[config.mk]
export PLATFORM = ihp-sg13g2
export DESIGN_NAME = execute_flag_cond_flat
export DESIGN_NICKNAME = d
export VERILOG_FILES = /design/src/rtl/execute_flag_cond_pkg.sv /design/src/rtl/execute_flag_cond_if.sv /design/src/rtl/execute_flag_cond_eval.sv /design/src/rtl/execute_flag_cond.sv /design/src/flat_wrapper.sv
export SDC_FILE = /design/constraint.sdc
export NUM_CORES = 1
export LEC_CHECK = 0
export ABC_AREA = 1
export CORE_MARGIN = 22
export CORE_UTILIZATION = 50
export CTS_CLUSTER_SIZE = 4
export DETAILED_ROUTE_END_ITERATION = 8
export DONT_BUFFER_PORTS = 1
export PLACE_DENSITY = 0.68
export SYNTH_ARGS = -nofsm -noshare
export SYNTH_HDL_FRONTEND = slang
export SYNTH_SLANG_ARGS = --single-unit
[constraint.sdc]
create_clock -name iCLOCK -period 3.4 [get_ports iCLOCK]
set_clock_uncertainty 0.2 [all_clocks]
set_input_delay 0.17 -clock iCLOCK [delete_from_list [all_inputs] [get_ports iCLOCK]]
set_output_delay 0.17 -clock iCLOCK [all_outputs]
set_load 0.01 [all_outputs]
[src/rtl/execute_flag_cond_pkg.sv]
`default_nettype none
// ============================================================================
// Module : execute_flag_cond_pkg
// Brief  : Shared execute-stage definitions: condition-code encodings,
//          flag bit positions and flag vector width.
// Rev    : 1.0  initial release
// ============================================================================
package execute_flag_cond_pkg;

   localparam int FLAG_W = 5;
   localparam int CC_W   = 4;

   // Bit positions inside the {SF,OF,CF,PF,ZF} flag vector
   localparam int FLAG_SF = 4;
   localparam int FLAG_OF = 3;
   localparam int FLAG_CF = 2;
   localparam int FLAG_PF = 1;
   localparam int FLAG_ZF = 0;

   typedef logic [FLAG_W-1:0] flags_t;

   typedef enum logic [CC_W-1:0] {
      CC_AL = 4'h0,
      CC_EQ = 4'h1,
      CC_NE = 4'h2,
      CC_MI = 4'h3,
      CC_PL = 4'h4,
      CC_PS = 4'h5,
      CC_PC = 4'h6,
      CC_OV = 4'h7,
      CC_NO = 4'h8,
      CC_CS = 4'h9,
      CC_CC = 4'hA,
      CC_GT = 4'hB,
      CC_GE = 4'hC,
      CC_LT = 4'hD,
      CC_LE = 4'hE,
      CC_NV = 4'hF
   } cc_e;

endpackage
`default_nettype wire

[src/rtl/execute_flag_cond_if.sv]
`default_nettype none
// ============================================================================
// Module : execute_flag_cond_if
// Brief  : Stage bundle between the execute units, the flag/condition stage
//          and writeback. The slave side is the stage itself.
// Rev    : 1.0  initial release
// ============================================================================
interface execute_flag_cond_if
   import execute_flag_cond_pkg::*;
#(
   parameter int P_N = 32
);
   logic             iEVENT_FLUSH;
   logic             iRESTORE_VALID;
   flags_t           iRESTORE_FLAGS;
   logic             iPREVIOUS_VALID;
   logic             oPREVIOUS_LOCK;
   logic [P_N-1:0]   iPREVIOUS_DATA;
   logic             iPREVIOUS_FLAGS_WRITE;
   flags_t           iPREVIOUS_FLAGS;
   logic             iPREVIOUS_CC_CHECK;
   logic [CC_W-1:0]  iPREVIOUS_CC;
   logic             oNEXT_VALID;
   logic             iNEXT_LOCK;
   logic [P_N-1:0]   oNEXT_DATA;
   logic             oNEXT_CC_TRUE;
   flags_t           oFLAGS;

   modport slave (
      input  iEVENT_FLUSH, iRESTORE_VALID, iRESTORE_FLAGS,
      input  iPREVIOUS_VALID, iPREVIOUS_DATA, iPREVIOUS_FLAGS_WRITE,
      input  iPREVIOUS_FLAGS, iPREVIOUS_CC_CHECK, iPREVIOUS_CC, iNEXT_LOCK,
      output oPREVIOUS_LOCK, oNEXT_VALID, oNEXT_DATA, oNEXT_CC_TRUE, oFLAGS
   );

   modport master (
      output iEVENT_FLUSH, iRESTORE_VALID, iRESTORE_FLAGS,
      output iPREVIOUS_VALID, iPREVIOUS_DATA, iPREVIOUS_FLAGS_WRITE,
      output iPREVIOUS_FLAGS, iPREVIOUS_CC_CHECK, iPREVIOUS_CC, iNEXT_LOCK,
      input  oPREVIOUS_LOCK, oNEXT_VALID, oNEXT_DATA, oNEXT_CC_TRUE, oFLAGS
   );

endinterface
`default_nettype wire

[src/rtl/execute_flag_cond_eval.sv]
`default_nettype none
// ============================================================================
// Module : execute_flag_cond_eval
// Brief  : Combinational condition-code evaluator against a flag vector.
//          Kept standalone so the branch unit can reuse it.
// Rev    : 1.0  initial release
// ============================================================================
module execute_flag_cond_eval
   import execute_flag_cond_pkg::*;
(
   input  wire logic [CC_W-1:0] cc,
   input  wire flags_t          flags,
   output logic                 true
);

   logic w_s, w_o, w_c, w_p, w_z;

   assign w_s = flags[FLAG_SF];
   assign w_o = flags[FLAG_OF];
   assign w_c = flags[FLAG_CF];
   assign w_p = flags[FLAG_PF];
   assign w_z = flags[FLAG_ZF];

   // Decode the condition code into a single pass/fail bit
   always_comb begin
      true = 1'b0;
      case (cc)
         CC_AL: true = 1'b1;
         CC_EQ: true = w_z;
         CC_NE: true = !w_z;
         CC_MI: true = w_s;
         CC_PL: true = !w_s;
         CC_PS: true = w_p;
         CC_PC: true = !w_p;
         CC_OV: true = w_o;
         CC_NO: true = !w_o;
         CC_CS: true = w_c;
         CC_CC: true = !w_c;
         CC_GT: true = !w_z && (w_s == w_o);
         CC_GE: true = (w_s == w_o);
         CC_LT: true = (w_s != w_o);
         CC_LE: true = w_z || (w_s != w_o);
         CC_NV: true = 1'b0;
         default: true = 1'b0;
      endcase
   end

endmodule
`default_nettype wire

[src/rtl/execute_flag_cond.sv]
`default_nettype none
// ============================================================================
// Module : execute_flag_cond
// Brief  : Execute-to-writeback pipeline stage that owns the architectural
//          flags. Evaluates condition codes against forwarded flags,
//          predicates flag writes and commits flags when an instruction
//          leaves the stage.
// Rev    : 1.0  initial release
// ============================================================================
module execute_flag_cond
   import execute_flag_cond_pkg::*;
#(
   parameter int P_N = 32
)(
   input  wire logic          iCLOCK,
   input  wire logic          inRESET,
   execute_flag_cond_if.slave bus
);

   logic             r_valid;
   logic [P_N-1:0]   r_data;
   logic             r_cc_true;
   flags_t           r_pend_flags;
   logic             r_pend_wr;
   flags_t           r_flags;

   logic             w_lock;
   logic             w_accept;
   logic             w_transfer;
   flags_t           w_eff_flags;
   logic             w_cond;
   logic             w_cc_true;

   assign w_lock     = r_valid && bus.iNEXT_LOCK;
   assign w_accept   = bus.iPREVIOUS_VALID && !w_lock && !bus.iEVENT_FLUSH;
   assign w_transfer = r_valid && !bus.iNEXT_LOCK;

   // A flag write still sitting in the stage is forwarded so a dependent
   // conditional instruction right behind it needs no bubble.
   assign w_eff_flags = (r_valid && r_pend_wr) ? r_pend_flags : r_flags;

   execute_flag_cond_eval u_eval (
      .cc    (bus.iPREVIOUS_CC),
      .flags (w_eff_flags),
      .true  (w_cond)
   );

   assign w_cc_true = !bus.iPREVIOUS_CC_CHECK || w_cond;

   // Stage register: flush drops contents, accept loads, lone transfer empties
   always_ff @(posedge iCLOCK or negedge inRESET) begin
      if (!inRESET) begin
         r_valid      <= 1'b0;
         r_data       <= '0;
         r_cc_true    <= 1'b0;
         r_pend_flags <= '0;
         r_pend_wr    <= 1'b0;
      end else if (bus.iEVENT_FLUSH) begin
         r_valid   <= 1'b0;
         r_pend_wr <= 1'b0;
      end else if (w_accept) begin
         r_valid      <= 1'b1;
         r_data       <= bus.iPREVIOUS_DATA;
         r_cc_true    <= w_cc_true;
         r_pend_flags <= bus.iPREVIOUS_FLAGS;
         r_pend_wr    <= bus.iPREVIOUS_FLAGS_WRITE && w_cc_true;
      end else if (w_transfer) begin
         r_valid   <= 1'b0;
         r_pend_wr <= 1'b0;
      end
   end

   // Architectural flags: restore wins, flush suppresses the pending commit
   always_ff @(posedge iCLOCK or negedge inRESET) begin
      if (!inRESET) begin
         r_flags <= '0;
      end else if (bus.iRESTORE_VALID) begin
         r_flags <= bus.iRESTORE_FLAGS;
      end else if (!bus.iEVENT_FLUSH && w_transfer && r_pend_wr) begin
         r_flags <= r_pend_flags;
      end
   end

   assign bus.oPREVIOUS_LOCK = w_lock;
   assign bus.oNEXT_VALID    = r_valid;
   assign bus.oNEXT_DATA     = r_data;
   assign bus.oNEXT_CC_TRUE  = r_cc_true;
   assign bus.oFLAGS         = r_flags;

endmodule
`default_nettype wire

[src/flat_wrapper.sv]
// flat-port wrapper written by rule: the top's interface ports become plain ports
module execute_flag_cond_flat import execute_flag_cond_pkg::*;
#(
   parameter int P_N = 32
)
  (iCLOCK, inRESET, bus_iEVENT_FLUSH, bus_iRESTORE_VALID, bus_iRESTORE_FLAGS, bus_iPREVIOUS_VALID, bus_iPREVIOUS_DATA, bus_iPREVIOUS_FLAGS_WRITE, bus_iPREVIOUS_FLAGS, bus_iPREVIOUS_CC_CHECK, bus_iPREVIOUS_CC, bus_iNEXT_LOCK, bus_oPREVIOUS_LOCK, bus_oNEXT_VALID, bus_oNEXT_DATA, bus_oNEXT_CC_TRUE, bus_oFLAGS);
  execute_flag_cond_if #(.P_N(P_N)) bus_i ();
  input  wire logic iCLOCK;
  input  wire logic inRESET;
  input wire logic [$bits(bus_i.iEVENT_FLUSH)-1:0] bus_iEVENT_FLUSH;
  input wire logic [$bits(bus_i.iRESTORE_VALID)-1:0] bus_iRESTORE_VALID;
  input wire logic [$bits(bus_i.iRESTORE_FLAGS)-1:0] bus_iRESTORE_FLAGS;
  input wire logic [$bits(bus_i.iPREVIOUS_VALID)-1:0] bus_iPREVIOUS_VALID;
  input wire logic [$bits(bus_i.iPREVIOUS_DATA)-1:0] bus_iPREVIOUS_DATA;
  input wire logic [$bits(bus_i.iPREVIOUS_FLAGS_WRITE)-1:0] bus_iPREVIOUS_FLAGS_WRITE;
  input wire logic [$bits(bus_i.iPREVIOUS_FLAGS)-1:0] bus_iPREVIOUS_FLAGS;
  input wire logic [$bits(bus_i.iPREVIOUS_CC_CHECK)-1:0] bus_iPREVIOUS_CC_CHECK;
  input wire logic [$bits(bus_i.iPREVIOUS_CC)-1:0] bus_iPREVIOUS_CC;
  input wire logic [$bits(bus_i.iNEXT_LOCK)-1:0] bus_iNEXT_LOCK;
  output wire logic [$bits(bus_i.oPREVIOUS_LOCK)-1:0] bus_oPREVIOUS_LOCK;
  output wire logic [$bits(bus_i.oNEXT_VALID)-1:0] bus_oNEXT_VALID;
  output wire logic [$bits(bus_i.oNEXT_DATA)-1:0] bus_oNEXT_DATA;
  output wire logic [$bits(bus_i.oNEXT_CC_TRUE)-1:0] bus_oNEXT_CC_TRUE;
  output wire logic [$bits(bus_i.oFLAGS)-1:0] bus_oFLAGS;
  assign bus_i.iEVENT_FLUSH = bus_iEVENT_FLUSH;
  assign bus_i.iRESTORE_VALID = bus_iRESTORE_VALID;
  assign bus_i.iRESTORE_FLAGS = bus_iRESTORE_FLAGS;
  assign bus_i.iPREVIOUS_VALID = bus_iPREVIOUS_VALID;
  assign bus_i.iPREVIOUS_DATA = bus_iPREVIOUS_DATA;
  assign bus_i.iPREVIOUS_FLAGS_WRITE = bus_iPREVIOUS_FLAGS_WRITE;
  assign bus_i.iPREVIOUS_FLAGS = bus_iPREVIOUS_FLAGS;
  assign bus_i.iPREVIOUS_CC_CHECK = bus_iPREVIOUS_CC_CHECK;
  assign bus_i.iPREVIOUS_CC = bus_iPREVIOUS_CC;
  assign bus_i.iNEXT_LOCK = bus_iNEXT_LOCK;
  assign bus_oPREVIOUS_LOCK = bus_i.oPREVIOUS_LOCK;
  assign bus_oNEXT_VALID = bus_i.oNEXT_VALID;
  assign bus_oNEXT_DATA = bus_i.oNEXT_DATA;
  assign bus_oNEXT_CC_TRUE = bus_i.oNEXT_CC_TRUE;
  assign bus_oFLAGS = bus_i.oFLAGS;
  execute_flag_cond #(.P_N(P_N)) u_core (.iCLOCK(iCLOCK), .inRESET(inRESET), .bus(bus_i));
endmodule
### Word level (Yosys, flattened, before mapping)

Cells that the tools add are included.
W data, S select, Z words.

| cells by class | value |
|---|---|
| add/subtract/negate cells | 0 |
| multipliers | 0 |
| div/mod/pow operators | 0 |
| magnitude comparators | 0 |
| equal/unequal tests | 17 |
| shift operators | 0 |
| mux-type cells | 9 |
| bitwise logic cells | 1 |
| reductions and logical operators | 24 |

Operators with widths:

| operator | number |
|---|---|
| $eq A4 B4 Y1 const B | 8 |
| $eq A4 B3 Y1 const B | 4 |
| $pmux W1 S16 | 1 |
| $mux W5 | 3 |
| $logic_and A1 B1 Y1 | 9 |
| $logic_not A1 Y1 | 9 |
| $eq A4 B2 Y1 const B | 2 |
| $mux W1 | 5 |
| $eq A4 B1 Y1 const B | 1 |
| $logic_not A4 Y1 | 1 |
| $reduce_bool A3 Y1 | 1 |
| $logic_or A1 B1 Y1 | 2 |
| $reduce_and A2 Y1 | 1 |
| $reduce_bool A2 Y1 | 1 |
| $eq A1 B1 Y1 | 1 |
| $ne A1 B1 Y1 | 1 |
| $not A1 Y1 | 1 |

| storage, ports and cells | value |
|---|---|
| register bits after elaboration | 45 |
| bits in latches | 0 |
| bits in writable memories | 0 |
| ROM bits | 0 |
| input port bits | 54 |
| output and inout port bits | 40 |
| memories | 0 |

### Longest topological paths before layout

Gate-level depths: netlist of run 1.

| logic depth | value |
|---|---|
| word-level depth | 9 |
| depth in mapped cells | 13 |
| gate-level depth less buffers | 13 |

### By module

A second synthesis of run 1 with hierarchy kept.

| second synthesis, totals | value |
|---|---|
| cell total of the unflattened synthesis | 262 |
| area total of the unflattened synthesis | 4,015.3 um^2 |

Modules (own cells, without submodules):

| module | instances | cells an instance | area an instance (um^2) | seq. area each (um^2) |
|---|---|---|---|---|
| execute_flag_cond | 1 | 226 | 3,726.8 | 2,204.5 |
| execute_flag_cond_eval | 1 | 36 | 288.5 | 0.0 |

### Worst setup path after synthesis of run 1

Ideal clock, no wire load.

| timing | value |
|---|---|
| path kind | reg-to-reg |
| start point | reg u_core.r_valid (netlist: u_core.bus.oNEXT_VALID) |
| end point | reg u_core.r_pend_wr |
| library setup time | 0.119 ns |
| arrival | 0.932 ns |
| data required time | 3.081 ns |
| path slack | 2.149 ns |
| stages on the path, launching flop included | 10 |
| period minus slack after synthesis | 1.251 ns |
| cells stage by stage | dfrbpq_1 -> nand2_2 -> o21ai_1 -> nand2b_1 -> o21ai_1 -> nand2_1 -> a21oi_1 -> nand2_1 -> nand2_1 -> nand2_1 |

| between the ends | value |
|---|---|
| word-level cells in the longest chain between the ends | 9 |
| elaborated cells between the ends (all ways) | 22 |
| classes of those cells | 2 x eq/ne; 4 x mux; 16 x reduce/logical |

Ends and longest elaborated chain:

| element | line | RTL |
|---|---|---|
| from (decl) | execute_flag_cond.sv:20 | `logic r_valid;` |
| from (signal assigned) | execute_flag_cond.sv:53 | `r_valid <= 1'b0;` |
| from (signal assigned) | execute_flag_cond.sv:59 | `r_valid <= 1'b0;` |
| from (signal assigned) | execute_flag_cond.sv:62 | `r_valid <= 1'b1;` |
| $logic_and A1 B1 Y1 | execute_flag_cond.sv:40 | `assign w_eff_flags = (r_valid && r_pend_wr) ? r_pend_flags : r_flags;` |
| $mux W5 | execute_flag_cond.sv:40 |  |
| $ne A1 B1 Y1 (tied with other cells) | execute_flag_cond_eval.sv:41, execute_flag_cond_eval.sv:42 |  |
| $logic_or A1 B1 Y1 / $logic_and A1 B1 Y1 (equally long branches) | execute_flag_cond_eval.sv:42, execute_flag_cond_eval.sv:39 |  |
| $pmux W1 S16 | execute_flag_cond_eval.sv:27 | `case (cc)` |
| $logic_or A1 B1 Y1 | execute_flag_cond.sv:48 | `assign w_cc_true = !bus.iPREVIOUS_CC_CHECK \|\| w_cond;` |
| $logic_and A1 B1 Y1 | execute_flag_cond.sv:66 | `r_pend_wr <= bus.iPREVIOUS_FLAGS_WRITE && w_cc_true;` |
| $mux W1 | execute_flag_cond.sv:61 | `end else if (w_accept) begin` |
| $mux W1 | execute_flag_cond.sv:58 | `end else if (bus.iEVENT_FLUSH) begin` |
| to (signal assigned) | execute_flag_cond.sv:66 |  |
| to (decl) | execute_flag_cond.sv:24 | `logic r_pend_wr;` |

Several ways; a longest one is shown, not always the timed one.
A chain may end at the register's enable or synchronous reset.

### Final worst setup path of run 1

Same ends and word-level chain as after synthesis.

==> flow_metrics.tcl, run 1 <==
set metrics [dict create \
    fill_cells 326 \
    leakagePower_nw 187 \
    r2r_slack_ns 1.49 \
    rsz0062_at_grt "false" \
    nWellTaps 0 \
    pwr-share-seq_pct 71.2 \
    post-route-drc-count 0 \
    post-route-min-period_ns 1.91 \
    arrival_ns 1.82 \
    internal-power_mw 0.995 \
    synth_common_cells "dfrbpq_1 (45), nand2_1 (35), mux2_1 (34)" \
    fmax_mhz 523 \
    comb_power_share_pct 11.5 \
    wl_metal3_mm 3.40 \
    status "complete, no violations" \
    vdd_drop_max_uv 2480 \
    synth_area_per_cell_um2 19.7 \
    syn_inst 191 \
    synth_area_leaders "dfrbpq_1 (59%), mux2_1 (16%), nand2_1 (6.8%)" \
    tightest_slew_ns 0.232 \
    layout.nets 320 \
    p_sw_share_pct 18.1 \
    path_cells "nand2_2, buf_1, nand2_1, nand2_1, nand2_2, nand2_2, a21oi_1, nand3_1, nand2_1, nand2_1, nand2_1, nand2_1, dlygate4sd3_1" \
    track_usage_pct 6.96 \
    yosysMostFrequentCell "dfrbpq_1" \
    drive_gt1_share_pct 7.87 \
    worstSkewPairLatency_ns 0.22 \
    row_count 22 \
    syn-num-nets 245 \
    cts_made_buffers 9 \
    syn_to_final_growth_pct 29.0 \
    cts_root_buffer "buf_4" \
    max_stage_delay_ns 0.38 \
    grt_pass1_vias 1621 \
    synth-seq-area-share_pct 58.7 \
    worstPathRequired_ns 3.31 \
    routed_wl_mm 8.69 \
    ys.flop_type "dfrbpq_1" \
    postRouteAntennaNets 0 \
    max-clock-path-buffers 2 \
    post-route-period-util_pct 56.3 \
    fin_util_pct 67.4 \
    synth_cell_types 18 \
    dpl.hpwl_mm 6.19 \
    p_sw_mw 0.220 \
    yosys_warnings 1 \
    drv_slew 0 \
    setup_violations 0 \
    worstPathMaxFanout 7 \
    drv_fanout 0 \
    drtIter0Drc 61 \
    fin_setup_tns_ns 0 \
    cpMostUsedCell "nand2_1" \
    die_y_um 131 \
    cap_violations 0 \
    power.density_mw_per_mm2 251 \
    dpl.cell_count 193 \
    hold_viol_final 0 \
    avgRoutedWirePerCell_um 32.5 \
    antenna_found_initial 0 \
    metal2_length_mm 4.98 \
    critical_path.slowest_cell "dlygate4sd3_1" \
    dr.pass1.iters 4 \
    grt_max_degree 46 \
    hold_class "primary input to flop" \
    pin_count 94 \
    ctsResizeCount 0 \
    initial_core_util_pct 52.2 \
    io_buffer_count 0 \
    endpoint_kind "flop" \
    fin_cells 267 \
    dieArea_mm2 0.0171 \
    synth_area_leader_cell "dfrbpq_1" \
    start_kind "flop" \
    vias_per_cell 6.07 \
    netlist_area_mm2 0.00375 \
    cts_sinks 45 \
    antenna_cells 0 \
    core_region_area_mm2 0.00719 \
    clkTransAtPathRegs_ns 0.04 \
    highest_layer "Metal4" \
    criticalPathCategory "flop to flop" \
    ys_ff_latch 45 \
    relSlewSlack_pct 90.7 \
    htree_levels 3 \
    gp_congestion 0.589 \
    cts_tree "done" \
    die_w_um 131 \
    vias 1621 \
    grt_first_pass_wirelength_mm 12.6 \
    grt.overflow.total 0 \
    synth_top_area_share_pct 58.7 \
    p_clk_share_pct 17.3 \
    route.metal4.wl_um 310 \
]
## worst paths after layout
check	startpoint	endpoint	cells after the start
max	u_core.bus.oNEXT_VALID	u_core.r_pend_wr	13
min	bus_iPREVIOUS_CC_CHECK	u_core.bus.oNEXT_CC_TRUE	5
max reg2reg	u_core.bus.oNEXT_VALID	u_core.r_pend_wr	13
min reg2reg	u_core.r_pend_flags[0]	u_core.r_pend_flags[0]	2
max in group asynchronous	inRESET	u_core.bus.oNEXT_DATA[17]	4
min in group asynchronous	inRESET	u_core.r_pend_wr	2
## final cells by class
cell class	count	area (µm²)	area share (%)
clock buffer	9	131	2.70
clock inverter	3	16.3	0.337
inverter	14	81.6	1.69
multi-input combinational	128	1420	29.3
sequential	45	2200	45.5
timing repair buffer	68	992	20.5
## critical path: cells and delay by family, from the launching register on
kind,cells,cell delay (ns)
and+or+nand+nor,10,0.72
buffers and inverters,2,0.53
DFF,1,0.28
AOI/OAI and AO/OA,1,0.08
## metrics by stage
step | area, µm² | setup WS, ns | power [mW] | hold WS (ns)
finish | 4840 | 1.49 | 1.22 | 0.00152
global route | 4840 | 1.32 | 1.26 | 0.0163
CTS | 4790 | 1.46 | 1.22 | 0.00351
detailed placement | 3750 | 1.77 | 0.961 | 0.0273
global placement | 3750 | 1.83 | 0.957 | 0.0271
floorplan | 3750 | 2.15 | 0.928 | 0.0227
## timing repair
item | 4_1_cts | 5_1_grt
endpoints found under the setup margin | 0 | 0
setup buffers | 0 | 0
endpoints found under the hold margin | 89 | 0
hold buffers | 55 | 0
## cell families after synthesis
| family | synth area share, % |
|---|---|
| compound gates | 3.67 |
| buf+inv | 3.53 |
| flops | 58.7 |
| mux | 16.4 |
| simple gates | 17.6 |
## power groups by stage
stage | clock, mW | combinational [mW] | sequential (mW)
global placement | 0 | 0.0822 | 0.874
finish | 0.210 | 0.140 | 0.865
global route | 0.232 | 0.153 | 0.874
CTS | 0.213 | 0.136 | 0.869
detailed placement | 0 | 0.0883 | 0.873
floorplan | 0 | 0.0769 | 0.852
## registers in the layout (all words and copies together) (netlist names)
name                      cells
u_core.bus.oFLAGS             5
u_core.bus.oNEXT_CC_TRUE      1
u_core.bus.oNEXT_DATA        32
u_core.bus.oNEXT_VALID        1
u_core.r_pend_flags           5
u_core.r_pend_wr              1
## per-layer routing
layer	GRT usage [%]	vias to the layer above
Metal5	0	-
Metal4	0.217	0
Metal3	9.40	50
Metal2	19.6	747
Metal1	-	824
## cells in the final DEF (no fill, tap or decap)
| cell type | instances |
|---|---|
| dlygate4sd3_1 | 55 |
| dfrbpq_1 | 45 |
| nand2_1 | 35 |
| mux2_1 | 34 |
| inv_1 | 16 |
| nand3_1 | 16 |
| buf_1 | 13 |
| nor2_1 | 9 |
| buf_4 | 9 |
| nand2_2 | 8 |
| a21oi_1 | 8 |
| o21ai_1 | 6 |
| nor2b_1 | 4 |
| nand2b_1 | 3 |
| nor2_2 | 2 |
| inv_4 | 1 |
| nor3_1 | 1 |
| nor3_2 | 1 |
| a22oi_1 | 1 |
Note: power is estimated with default switching activity, not from simulation.
==> run 2: changes to the inputs <==
- clock period: 3.4 -> 1.77 ns (I/O delays scaled with it)
==> run 2 against run 1 <==
Against the previous run: register-to-register slack got worse by 1.3 ns; sequential power rose by 92%; maximum frequency rose by 18%; first-iteration DRC count rose by 69%; clock-buffer cell count did not move; global-route usage rose by 0.28 points; setup slack got worse by 1.3 ns; die area did not move; clock power rose by 96%; power rose by 95%; critical path type unchanged; non-clock buffer count rose by 10; core utilization rose by 2.7 points.
==> flow_metrics.tcl, run 2 (synthesis gave the netlist of run 1 again) <==
set metrics [dict create \
    setup_violations 0 \
    grt.overflow.total 0 \
    wl_metal3_mm 3.67 \
    worstPathRequired_ns 1.69 \
    fin_hold_ws_ns 0.0119 \
    cts_hold_buf 63 \
    drv_fanout 0 \
    fmax_mhz 619 \
    layout.nets 330 \
    relSlewSlack_pct 89.7 \
    max-clock-path-buffers 2 \
    final_area_mm2 0.00504 \
    core_region_area_mm2 0.00719 \
    arrival_ns 1.53 \
    whs_path_depth 7 \
    ctsResizeCount 0 \
    r2r-end "u_core.bus.oNEXT_DATA[1]" \
    initial_core_util_pct 52.2 \
    fin_total_pwr_mw 2.37 \
    p_sw_mw 0.437 \
    antenna_cells 0 \
    metal2_length_mm 5.28 \
    pwr-share-seq_pct 70.1 \
    io_buffer_count 0 \
    power.density_mw_per_mm2 471 \
    endpoint_kind "flop" \
    grt_max_degree 46 \
    leakagePower_nw 181 \
    place_area_mm2 0.00380 \
    die_w_um 131 \
    tightest_slew_ns 0.257 \
    die_y_um 131 \
    p_sw_share_pct 18.4 \
    drive_gt1_share_pct 8.66 \
    avgRoutedWirePerCell_um 33.2 \
    final_cell_mix "dlygate4sd3_1 (63), dfrbpq_1 (45), nand2_1 (35)" \
    grt_pass1_vias 1670 \
    route.metal4.wl_um 241 \
    drtIter0Drc 103 \
    gp_congestion 0.574 \
    status "complete, no violations" \
    comb_power_share_pct 12.6 \
    cts_root_buffer "buf_4" \
    htree_levels 3 \
    cap_violations 0 \
    fin_util_pct 70.1 \
    vdd_drop_max_uv 2430 \
    min_to "u_core.bus.oNEXT_CC_TRUE" \
    multi_input_area_mm2 0.00142 \
    p_clk_share_pct 17.3 \
    cts_sinks 45 \
    vias_per_cell 6.02 \
    r2r_slack_ns 0.15 \
    start_kind "flop" \
    dieArea_mm2 0.0171 \
    post-route-period-util_pct 91.3 \
    worstSkewPairLatency_ns 0.23 \
    seq_area_mm2 0.00220 \
    hold_viol_final 0 \
    nWellTaps 0 \
    post-route-drc-count 0 \
    reg2reg_depth 5 \
    clkTransAtPathRegs_ns 0.05 \
    drv_slew 0 \
    internal-power_mw 1.94 \
    criticalPathCategory "flop to flop" \
    layout_commonest_cell "dlygate4sd3_1" \
    row_count 22 \
    postRouteAntennaNets 0 \
    postCtsSetupRepairBufs 0 \
    hold_class "primary input to flop" \
    worstPathMaxFanout 8 \
    rr_startpoint "u_core.bus.oNEXT_VALID" \
    grt_first_pass_wirelength_mm 13.1 \
    fin_setup_tns_ns 0 \
    pin_count 94 \
    dpl.hpwl_mm 6.26 \
    syn_to_final_growth_pct 34.2 \
    cts_tree "done" \
    rsz0062_at_grt "false" \
    routed_wl_mm 9.19 \
    largest_reg_flops 32 \
    antenna_found_initial 0 \
    vias 1667 \
    fill_cells 312 \
    post-route-min-period_ns 1.62 \
    track_usage_pct 7.25 \
    cts_made_buffers 9 \
    hp-start "bus_iPREVIOUS_CC[2]" \
    dr.pass1.iters 4 \
]
## run 2: stage by stage
stage / std cells / worst slack [ns]
after floorplan: 191 / 0.519
after global placement: 194 / 0.343
after detailed placement: 194 / 0.284
after CTS: 269 / 0.126
after global routing: 277 / 0.0834
final: 277 / 0.154
## run 2: final cells by class
class / count / share of cell area [%]
Sequential cell: 45 / 43.8
Clock buffer: 9 / 2.59
Inverter: 14 / 1.62
Clock inverter: 3 / 0.324
Multi-Input combinational cell: 128 / 28.1
Timing Repair Buffer: 78 / 23.6
## run 2: routing by layer
metal / track usage [%] / part of all wire [%] / vias up
Metal1: - / - / 848
Metal2: 20.0 / 57 / 777
Metal3: 10.1 / 40 / 42
Metal4: 0.190 / 2.6 / 0
Metal5: 0 / 0 / -
## run 2: worst max-delay path: stages, from the launching register on
cell	delay (ns)
dfrbpq_1	0.26
nand2_1	0.10
nand2_1	0.09
nor2_2	0.23
mux2_1	0.23
dlygate4sd3_1	0.39
## run 2: worst max-delay path by stage
stage / start / end / slack [ns] / cells past startpoint
6_report: u_core.bus.oNEXT_VALID / u_core.bus.oNEXT_DATA[1] / 0.15 / 5
5_1_grt: u_core.bus.oNEXT_VALID / u_core.bus.oNEXT_DATA[1] / 0.08 / 5
3_3_place_gp: u_core.bus.oNEXT_VALID / u_core.r_pend_wr / 0.34 / 11
4_1_cts: inRESET / u_core.bus.oNEXT_DATA[0] / 0.13 / 1
3_5_place_dp: u_core.bus.oNEXT_VALID / u_core.bus.oNEXT_CC_TRUE / 0.28 / 14
2_1_floorplan: u_core.bus.oNEXT_VALID / u_core.r_pend_wr / 0.52 / 9
## run 2: power groups by stage
stage	Clock, mW	Sequential, mW	Combinational [mW]
after global placement	0	1.68	0.167
after detailed placement	0	1.68	0.176
final	0.411	1.66	0.299
after floorplan	0	1.64	0.148
after global routing	0.455	1.68	0.323
after CTS	0.411	1.67	0.288
==> run 3: changes to the inputs <==
- CORE_MARGIN: 22 -> 20
- SYNTH_HIERARCHICAL: default -> 1
==> run 3 against run 2 <==
Against the previous run: synthesized cell count up 37%; sequential power hardly changed; global-route usage hardly changed; non-clock buffer count rose by 13; setup slack got worse by 0.092 ns; register-to-register slack got worse by 0.09 ns; sequential cell count is the same; power down 1.8%; maximum frequency down 5.4%; combinational power is essentially flat; clock power decreased by 2%; critical path type is now primary input to flop; die area shrank 1.6%.
==> flow_metrics.tcl, run 3 <==
set metrics [dict create \
    status "complete, no violations" \
    max_stage_delay_ns 0.43 \
    vias 1955 \
    fin_hold_ws_ns 0.0563 \
    wl_metal3_mm 3.79 \
    synth_area_leader_cell "dfrbpq_1" \
    synth_cell_types 20 \
    synth_compound_area_share_pct 12.0 \
    power.density_mw_per_mm2 445 \
    postCtsSetupRepairBufs 0 \
    cts_sinks 45 \
    post-route-min-period_ns 1.71 \
    hold_viol_final 0 \
    dr.pass1.iters 4 \
    track_usage_pct 7.26 \
    yosys_warnings 5 \
    syn-num-nets 316 \
    criticalPathCategory "primary input to flop" \
    synth_common_cells "nand2_1 (65), inv_1 (48), o21ai_1 (46)" \
    relSlewSlack_pct 90.8 \
    drv_fanout 0 \
    initial_core_util_pct 54.1 \
    postRouteAntennaNets 0 \
    route.metal4.wl_um 139 \
    ys.flop_type "dfrbpq_1" \
    io_buffer_count 0 \
    arrival_ns 1.62 \
    htree_levels 3 \
    grt_first_pass_wirelength_mm 13.6 \
    synthMuxAreaShare_pct 0 \
    netlist_area_mm2 0.00402 \
    drv_slew 0 \
    metal2_length_mm 4.81 \
    antenna_cells 0 \
    syn_to_final_growth_pct 30.3 \
    drive_gt1_share_pct 6.46 \
    worstSkewPairLatency_ns 0.23 \
    place_area_mm2 0.00393 \
    synth_top_area_share_pct 54.9 \
    critical_path.slowest_cell "dlygate4sd3_1" \
    cpMostUsedCell "dlygate4sd3_1" \
    yosysMostFrequentCell "nand2_1" \
    fin_total_pwr_mw 2.33 \
    die_y_um 130 \
    path_cells "dlygate4sd3_1, nor2_2, nand2_1, nor2_1, nor2b_1, dlygate4sd3_1, nand2_1, dlygate4sd3_1" \
    synth_area_per_cell_um2 15.3 \
    dpl.cell_count 269 \
    fin_setup_tns_ns 0 \
    synth_area_leaders "dfrbpq_1 (55%), nand2_1 (12%), o21ai_1 (10%)" \
    vdd_drop_max_uv 4170 \
    setup_violations 0 \
    syn_inst 262 \
    cts_made_buffers 9 \
    antenna_found_initial 0 \
    grt_max_degree 46 \
    hold_class "primary input to flop" \
    pin_count 94 \
    fmax_mhz 585 \
    layout_commonest_cell "dlygate4sd3_1" \
    core_region_area_mm2 0.00742 \
    synth-seq-area-share_pct 54.9 \
    clkTransAtPathRegs_ns 0.04 \
    ys_ff_latch 45 \
    post-route-period-util_pct 96.5 \
    cap_violations 0 \
    nWellTaps 0 \
    grt_pass1_vias 2019 \
    max-clock-path-buffers 2 \
    dieArea_mm2 0.0168 \
    gp_congestion 0.540 \
    final_cell_mix "dlygate4sd3_1 (66), nand2_1 (65), inv_1 (51)" \
    fill_cells 356 \
    endpoint_kind "flop" \
    yosys.area_share.simple_pct 20.5 \
    row_count 22 \
    vias_per_cell 5.49 \
    dpl.hpwl_mm 5.98 \
    synth_comb_area_leader "simple AND/OR/NAND/NOR gates" \
    start_kind "primary input" \
    grt.overflow.total 0 \
    layout_setup_ws_ns 0.0618 \
    fin_util_pct 70.5 \
    fin_cells 356 \
    cts_root_buffer "buf_4" \
    die_w_um 130 \
    leakagePower_nw 176 \
    final_area_mm2 0.00523 \
    drtIter0Drc 96 \
    cts_tree "done" \
    rsz0062_at_grt "false" \
    largest_reg_flops 32 \
    worstPathMaxFanout 4 \
    tightest_slew_ns 0.230 \
    post-route-drc-count 0 \
    synth_xor_area_share_pct 0.362 \
    avgRoutedWirePerCell_um 24.6 \
    routed_wl_mm 8.74 \
    place_ws_ns 0.228 \
    worstPathRequired_ns 1.68 \
    layout.nets 409 \
]
==> run 3: cell types whose count changed in the layout (fill, tap and decap cells not counted), sizes merged, moves of 2 or more <==
cell / previous run / this run
o21ai: 6 / 46
inv: 17 / 54
mux2: 34 / 0
nand2: 43 / 69
buf: 24 / 33
dlygate4sd3: 63 / 66
nand3: 16 / 13
a21oi: 8 / 6
nor2b: 4 / 6
==> run 3: cell type report <==
type,instances,area [µm²],area share [%]
multi-input combinational,157,1320,25.3
timing repair buffer,91,1270,24.3
clock inverter,3,16.3,0.312
inverter,51,287,5.48
sequential,45,2210,42.2
clock buffer,9,131,2.50
==> run 3: worst max-delay path: cells and delay by family <==
| kind | cells | cell delay (ns) |
|---|---|---|
| AND/OR/NAND/NOR | 5 | 0.35 |
| buffers and inverters | 3 | 1.18 |
==> run 3: metal layers <==
layer   vias up  track usage (%)  share of wire, %
Metal1     1029                -                 -
Metal2      883             19.2                55
Metal3       43             10.9                43
Metal4        0                0               1.6
Metal5        -                0                 0
==> run 3: worst paths after layout <==
check                      depth (start not counted)                    from                  endpoint  slack, ns
min reg2reg                                        2  u_core/r_pend_flags[0]    u_core/r_pend_flags[0]       0.11
min                                                6     bus_iPREVIOUS_CC[2]  u_core/bus.oNEXT_CC_TRUE       0.06
max reg2reg                                        7  u_core/bus.oNEXT_VALID      u_core/bus.oFLAGS[1]       0.06
min in group asynchronous                          2                 inRESET          u_core/r_pend_wr       0.43
max in group asynchronous                          3                 inRESET      u_core/bus.oFLAGS[1]       0.65
max                                                8        bus_iEVENT_FLUSH      u_core/bus.oFLAGS[1]       0.06
==> run 3: logic make-up (layout without fill, tap and decap cells) <==
kind of cell / count (synthesis) / after routing
buf+inv: 60 / 154
xor+xnor: 1 / 1
simple gates: 104 / 104
flops: 45 / 45
compound gates: 52 / 52
==> run 3: repair_timing <==
action | CTS | global route
endpoints found under the setup margin | 0 | 4
gates resized for setup | 0 | 4
endpoints found under the hold margin | 90 | 0
hold buffers | 67 | 0
==> run 3: power by group <==
group	switching [mW]	internal (mW)
clock	0.211	0.192
sequential	0.0917	1.53
combinational	0.131	0.170
